File: config.mk
export PLATFORM = asap7
export DESIGN_NAME = div_sequencer_flat
export DESIGN_NICKNAME = d
export VERILOG_FILES = /design/src/rtl/rv_m_pkg.sv /design/src/rtl/div_sequencer_if.sv /design/src/rtl/div_step.sv /design/src/rtl/div_sequencer.sv /design/src/flat_wrapper.sv
export SDC_FILE = /design/constraint.sdc
export NUM_CORES = 1
export LEC_CHECK = 0
export ABC_AREA = 1
export BUFFER_PORTS_ARGS = -buffer_cell BUFx3_ASAP7_75t_R
export CORE_MARGIN = 2
export CORE_UTILIZATION = 45
export CORNER = TC
export CTS_CLUSTER_SIZE = 28
export DETAILED_ROUTE_END_ITERATION = 10
export PLACE_DENSITY = 0.75
export SETUP_SLACK_MARGIN = 20.0
export SKIP_LAST_GASP = 1
export SLEW_MARGIN = 25
export SYNTH_ARGS = -nofsm -noshare
export SYNTH_HDL_FRONTEND = slang
export SYNTH_HIERARCHICAL = 1
export SYNTH_MINIMUM_KEEP_SIZE = 0
export SYNTH_SLANG_ARGS = --single-unit
File: constraint.sdc
# times in ps, capacitances in fF
create_clock -name clk -period 640 [get_ports clk]
set_input_delay 64 -clock clk [delete_from_list [all_inputs] [get_ports clk]]
set_output_delay 64 -clock clk [all_outputs]
set_load 1 [all_outputs]
File: src/rtl/rv_m_pkg.sv
// Shared RV32 M-extension definitions: funct3/funct7 encodings and the
// divider sequencing state type.
package rv_m_pkg;

   localparam logic [2:0] F3_DIV  = 3'b100;
   localparam logic [2:0] F3_DIVU = 3'b101;
   localparam logic [2:0] F3_REM  = 3'b110;
   localparam logic [2:0] F3_REMU = 3'b111;

   localparam logic [6:0] F7_MEXT = 7'b0000001;

   typedef enum logic [1:0] {
      IDLE = 2'd0,
      CALC = 2'd1,
      FIX  = 2'd2,
      DONE = 2'd3
   } div_state_t;

endpackage

File: src/rtl/div_sequencer_if.sv
// Execute-stage <-> divider handshake. The core side (master) drives the
// request and operands; the divider (slave) returns the stall, done and result.
interface div_sequencer_if;
   logic        StartE;
   logic        FlushE;
   logic [2:0]  funct3;
   logic [31:0] SrcAE;
   logic [31:0] SrcBE;
   logic        StallDivE;
   logic        DoneE;
   logic [31:0] ResultE;

   modport master (
      output StartE, FlushE, funct3, SrcAE, SrcBE,
      input  StallDivE, DoneE, ResultE
   );

   modport slave (
      input  StartE, FlushE, funct3, SrcAE, SrcBE,
      output StallDivE, DoneE, ResultE
   );
endinterface

File: src/rtl/div_step.sv
// One radix-2 restoring division iteration: shift {R,Q} left by one, try to
// subtract the divisor from the partial remainder, keep it if non-negative.
module div_step (
   input  logic [31:0] rIn,
   input  logic [31:0] qIn,
   input  logic [31:0] bIn,
   output logic [31:0] rOut,
   output logic [31:0] qOut
);

   logic [32:0] shifted;
   logic [32:0] trial;

   // Partial remainder stays below the divisor, so the shifted value fits in
   // 33 bits and trial[32] is a reliable sign bit for the subtraction.
   always_comb begin
      shifted = {rIn, qIn[31]};
      trial   = shifted - {1'b0, bIn};
      if (!trial[32]) begin
         rOut = trial[31:0];
         qOut = {qIn[30:0], 1'b1};
      end else begin
         rOut = shifted[31:0];
         qOut = {qIn[30:0], 1'b0};
      end
   end

endmodule

File: src/rtl/div_sequencer.sv
// Iterative 32-bit DIV/DIVU/REM/REMU for the Execute stage. Works on operand
// magnitudes, runs 32 restoring steps, then fixes up signs and presents the
// selected result for exactly one cycle while the stall drops.
module div_sequencer
   import rv_m_pkg::*;
(
   input  logic               clk,
   input  logic               reset,
   div_sequencer_if.slave     bus
);

   div_state_t  state, stateNext;
   logic [4:0]  count;
   logic [31:0] qReg, rReg, bReg;
   logic        qNeg, rNeg, selRem;
   logic [31:0] resultReg;

   logic        isSigned, aNeg, bNeg;
   logic [31:0] absA, absB;
   logic        divZero, sgnOvf, special, startGo;
   logic [31:0] stepR, stepQ;
   logic [31:0] qFix, rFix;

   // Operand decode at start: magnitudes, sign flags and the two special cases.
   // funct3[2] is always set for divide-class ops; requiring it keeps a stray
   // MUL encoding from ever launching a divide.
   always_comb begin
      isSigned = ~bus.funct3[0];
      aNeg     = isSigned & bus.SrcAE[31];
      bNeg     = isSigned & bus.SrcBE[31];
      absA     = aNeg ? -bus.SrcAE : bus.SrcAE;
      absB     = bNeg ? -bus.SrcBE : bus.SrcBE;
      divZero  = (bus.SrcBE == 32'h0);
      sgnOvf   = isSigned & (bus.SrcAE == 32'h8000_0000) & (bus.SrcBE == 32'hFFFF_FFFF);
      special  = divZero | sgnOvf;
      startGo  = (state == IDLE) & bus.StartE & ~bus.FlushE & bus.funct3[2];
   end

   div_step uStep (
      .rIn  (rReg),
      .qIn  (qReg),
      .bIn  (bReg),
      .rOut (stepR),
      .qOut (stepQ)
   );

   // Sign fix-up applied in FIX; inputs are the unsigned quotient/remainder.
   always_comb begin
      qFix = qNeg ? -qReg : qReg;
      rFix = rNeg ? -rReg : rReg;
   end

   // Next-state logic; flush overrides every transition including DONE->IDLE.
   always_comb begin
      stateNext = state;
      unique case (state)
         IDLE: if (startGo) stateNext = special ? DONE : CALC;
         CALC: if (count == 5'd31) stateNext = FIX;
         FIX:  stateNext = DONE;
         DONE: stateNext = IDLE;
         default: stateNext = IDLE;
      endcase
      if (bus.FlushE) stateNext = IDLE;
   end

   // State register.
   always_ff @(posedge clk) begin
      if (reset) state <= IDLE;
      else       state <= stateNext;
   end

   // Datapath: latch at start, iterate in CALC, fix signs and capture result in FIX.
   always_ff @(posedge clk) begin
      if (reset) begin
         count     <= 5'd0;
         qReg      <= 32'h0;
         rReg      <= 32'h0;
         bReg      <= 32'h0;
         qNeg      <= 1'b0;
         rNeg      <= 1'b0;
         selRem    <= 1'b0;
         resultReg <= 32'h0;
      end else begin
         unique case (state)
            IDLE: if (startGo) begin
               selRem <= bus.funct3[1];
               qNeg   <= aNeg ^ bNeg;
               rNeg   <= aNeg;
               bReg   <= absB;
               count  <= 5'd0;
               if (divZero) begin
                  qReg      <= 32'hFFFF_FFFF;
                  rReg      <= bus.SrcAE;
                  resultReg <= bus.funct3[1] ? bus.SrcAE : 32'hFFFF_FFFF;
               end else if (sgnOvf) begin
                  qReg      <= 32'h8000_0000;
                  rReg      <= 32'h0;
                  resultReg <= bus.funct3[1] ? 32'h0 : 32'h8000_0000;
               end else begin
                  qReg <= absA;
                  rReg <= 32'h0;
               end
            end
            CALC: if (!bus.FlushE) begin
               qReg  <= stepQ;
               rReg  <= stepR;
               count <= count + 5'd1;
            end
            FIX: if (!bus.FlushE) begin
               qReg      <= qFix;
               rReg      <= rFix;
               resultReg <= selRem ? rFix : qFix;
            end
            default: ;
         endcase
      end
   end

   assign bus.DoneE     = (state == DONE);
   assign bus.ResultE   = resultReg;
   assign bus.StallDivE = ~reset & (startGo | (state == CALC) | (state == FIX));

endmodule

File: src/flat_wrapper.sv
// flat-port wrapper written by rule: the top's interface ports become plain ports
module div_sequencer_flat import rv_m_pkg::*;
  (clk, reset, bus_StartE, bus_FlushE, bus_funct3, bus_SrcAE, bus_SrcBE, bus_StallDivE, bus_DoneE, bus_ResultE);
  div_sequencer_if bus_i ();
  input  logic clk;
  input  logic reset;
  input wire logic [$bits(bus_i.StartE)-1:0] bus_StartE;
  input wire logic [$bits(bus_i.FlushE)-1:0] bus_FlushE;
  input wire logic [$bits(bus_i.funct3)-1:0] bus_funct3;
  input wire logic [$bits(bus_i.SrcAE)-1:0] bus_SrcAE;
  input wire logic [$bits(bus_i.SrcBE)-1:0] bus_SrcBE;
  output wire logic [$bits(bus_i.StallDivE)-1:0] bus_StallDivE;
  output wire logic [$bits(bus_i.DoneE)-1:0] bus_DoneE;
  output wire logic [$bits(bus_i.ResultE)-1:0] bus_ResultE;
  assign bus_i.StartE = bus_StartE;
  assign bus_i.FlushE = bus_FlushE;
  assign bus_i.funct3 = bus_funct3;
  assign bus_i.SrcAE = bus_SrcAE;
  assign bus_i.SrcBE = bus_SrcBE;
  assign bus_StallDivE = bus_i.StallDivE;
  assign bus_DoneE = bus_i.DoneE;
  assign bus_ResultE = bus_i.ResultE;
  div_sequencer u_core (.clk(clk), .reset(reset), .bus(bus_i));
endmodule
==> metrics.log <==
INFO  metric worst_skew_pair.late_latency = 83 ps
INFO  metric clk_path_buf_depth = 2
INFO  metric path_clk_slew = 13 ps
INFO  metric hold_path_class = in2reg
INFO  metric layout-drive-gt1-share = 22.5%
INFO  metric status = completed
INFO  metric synth_largest_type_area_fraction = 16.0%
INFO  metric vdd_ir_drop_max = 2460 uV
INFO  metric buffer_ports.inserted = 104
INFO  metric clkSinkCount = 138
INFO  metric syn-instance-count = 2330
INFO  metric die_width = 27.6 um
INFO  metric firstDrtPassIters = 4
INFO  metric cts_buffers = 17
INFO  metric dp.final_hpwl = 5.52 mm
INFO  metric clock_power_share = 31.9%
INFO  metric route.detailed.wl_per_inst = 2.73 um
INFO  metric cp.arrival = 583 ps
INFO  metric power.combinational.fraction = 44.1%
INFO  metric synth_top_cell_by_area = DFFHQNx1
INFO  metric cts_resized = 0
INFO  metric synth-seq-cells = 138
INFO  metric p_int = 0.729 mW
INFO  metric synth_area_per_cell = 0.108 sq um
INFO  metric finalInstanceArea = 264 sq um
INFO  metric timing.max_slew.rel_slack = 24.2%
INFO  metric post_cts_setup_buffer_count = 0
INFO  metric global_route.overflow_total = 0
INFO  metric globalplace.congestion = 0.684
INFO  metric final_util = 48.4%
INFO  metric synth_seq_area_share = 16.0%
INFO  metric vias = 19.9k
INFO  metric net_count_after_synthesis = 2402
INFO  metric first_global_vias = 17.6k
INFO  metric post_synth_main_area_contributors = DFFHQNx1 (16%), NOR2x1 (11%), AOI21x1 (11%)
INFO  metric required = 705 ps
INFO  metric top_level_ports = 105
INFO  metric switching_share = 39.6%
INFO  metric max_clock_freq = 1930 MHz
INFO  metric die_height = 27.6 um
INFO  metric final_cell_count_no_fill = 2506
INFO  metric finClkSkew = 6.94 ps
INFO  metric drv_slew = 0
INFO  metric crit_fanout = 12
INFO  metric tritoncts_clock_tree = done
INFO  metric placedCellCount = 2474
INFO  metric htree_num_levels = 4
INFO  metric place_ws = 130 ps
INFO  metric criticalPathCategory = reg2reg
INFO  metric seqPwrFrac = 24.0%
INFO  metric hold_slack = 7.00 ps
INFO  metric final_critical_path_required_period = 518 ps
INFO  metric synth.lib_cells_used.distinct = 39
INFO  metric flow.area_growth_from_synthesis = 5.09%
INFO  metric max-cap-violations = 0
INFO  metric finalSetupViolCount = 0
INFO  metric initial_core_utilization = 46.0%
INFO  metric netSwitchingPower = 0.479 mW
INFO  metric power = 1.21 mW
INFO  metric syn-cell-area = 252 sq um
INFO  metric drt_wl_total = 6.83 mm
INFO  metric critPathMaxStageDelay = 70 ps
INFO  metric leading_register_cell_type_out_of_synthesis = DFFHQNx1
INFO  metric viasPerCell = 7.95
INFO  metric grt_setup_unrepaired = false
INFO  metric grt_pass1_wl = 10.1 mm
INFO  metric ant_nets = 0
INFO  metric crit_path_top_delay_cell = DFFHQNx1
INFO  metric globalRouteTotalUtil = 10.5%
INFO  metric grt_max_degree = 89
INFO  metric final_net_count = 2393
INFO  metric dr_iter_0_viols = 344
INFO  metric critPathCaptureType = flip-flop
INFO  metric finalSetupTns = 0 ps
INFO  metric insertedDiodeCount = 0
INFO  metric ys_warn_count = 34
INFO  metric power_density = 4570 nW/um^2
INFO  metric drt_drc_violations_left = 0
INFO  metric ctsRootBufferMaster = BUFx8
INFO  metric die_area = 764 sq um
INFO  metric worst_pin_slew = 242 ps
INFO  metric core = 547 sq um
INFO  metric placedInstanceArea = 256 sq um
INFO  metric total_leakage_power = 232 nW
INFO  metric floorplan.rows = 86
INFO  metric hold_viol = 0
INFO  metric min_period_over_period = 80.9%
INFO  metric cts_hold_bufs = 0
INFO  metric final.setup.worst_slack = 122 ps
INFO  metric setup.worst_path.start_class = flip-flop
INFO  metric synth_async_sr_flop_share = 0%
INFO  metric crit_path_cell_trace = INVx1, XNOR2x2, AND2x2, NAND2x1, NOR2x1, AOI21x1, OAI21x1, NOR2x1, BUFx3, OAI21x1, OAI21x1, AO21x1, AOI21x1, AOI21x1
## flip-flops by register name, indices dropped and copies added (netlist names)
register and count:
u_core/state 2, u_core/rReg 32, u_core/rNeg 1, u_core/bus.ResultE 32, u_core/qNeg 1, u_core/selRem 1, u_core/qReg 32, u_core/count 5
u_core/bReg 32
## layout by cell type (no fill, tap or decap), types with 2 or more instances in the layout
cell / synthesis / layout
BUFx12f: 1 / 2
BUFx3: 21 / 124
BUFx16f: 0 / 16
XOR2x2: 117 / 117
NOR2x1: 323 / 323
AND3x1: 48 / 48
BUFx24: 0 / 3
OR3x1: 15 / 15
AO21x1: 168 / 168
OA21x2: 98 / 98
INVx1: 302 / 299
NAND3x1: 29 / 29
INVx3: 0 / 2
AND2x2: 62 / 62
BUFx6f: 4 / 5
INVx5: 0 / 5
NAND2x1: 301 / 301
XNOR2x2: 37 / 37
AO221x1: 7 / 7
OA211x2: 8 / 8
BUFx10: 0 / 3
AOI221x1: 24 / 24
NOR3x1: 18 / 18
NAND2x2: 8 / 8
AOI22x1: 9 / 9
AOI21x1: 232 / 232
OR4x1: 2 / 2
OAI21x1: 177 / 177
AND4x1: 4 / 4
INVx2: 2 / 5
OAI22x1: 9 / 9
OR2x2: 12 / 12
DFFHQNx1: 138 / 137
AOI211x1: 2 / 2
NOR2x2: 12 / 12
## cells in the mapped netlist (9+ instances only)
library cell	number
NAND2x1	301
AND3x1	48
DFFHQNx1	138
BUFx2	131
OAI21x1	177
NOR2x2	12
OR2x2	12
AND2x2	62
NOR3x1	18
AO21x1	168
OAI22x1	9
BUFx3	21
XNOR2x2	37
INVx1	302
OA21x2	98
AOI21x1	232
AOI22x1	9
AOI221x1	24
OR3x1	15
NOR2x1	323
NAND3x1	29
XOR2x2	117
## final cells by class
type                            instances  area, sq um
Clock inverter                          8        0.773
Inverter                              304         13.4
Sequential cell                       138         40.3
Fill cell                            2777          282
Multi-Input combinational cell       1729          186
Tap cell                              172         5.02
Clock buffer                           24         7.30
Timing Repair Buffer                  131         12.1
## worst paths after layout
check | start | endpoint | slack (ps) | cells past startpoint
min | bus_SrcBE[30] | u_core/bReg[30] | 7 | 3
max | u_core/rReg[23] | u_core/rReg[25] | 122 | 14
min reg2reg | u_core/count[1] | u_core/count[1] | 64 | 2
max reg2reg | u_core/rReg[23] | u_core/rReg[25] | 122 | 14
## power by group through the flow
stage	Sequential (mW)	Clock [mW]	Combinational, mW
floorplan	0.292	0	0.465
global placement	0.296	0	0.519
detailed placement	0.297	0	0.526
CTS	0.290	0.385	0.527
global route	0.290	0.396	0.552
finish	0.290	0.386	0.533
## kinds of logic (layout without fill, tap and decap cells)
| family | count (synthesis) | count (layout) | share of synthesized area [%] |
|---|---|---|---|
| XOR/XNOR | 156 | 156 | 9.95 |
| AO/OA/AOI/OAI | 736 | 736 | 32.8 |
| flip-flops | 138 | 138 | 16.0 |
| adder cells (fa/ha/maj) | 1 | 1 | 0.0811 |
| buffers and inverters | 463 | 467 | 10.2 |
| AND/OR/NAND/NOR | 836 | 836 | 31.0 |
## per-layer routing
metal  track usage (%)  wire [um]
M3                21.2       3270
M5                1.95        171
M7                   0          0
M2                24.0       2420
M6                   0          2
M4                3.90        968
## critical path: cells and delay by family, from the launching register on
kind | cells | cell delay [ps]
AO/OA/AOI/OAI | 7 | 148
XOR/XNOR | 1 | 50
buffers and inverters | 2 | 85
flip-flops | 1 | 70
AND/OR/NAND/NOR | 4 | 141
No activity file was read; power rests on OpenSTA's default activity.
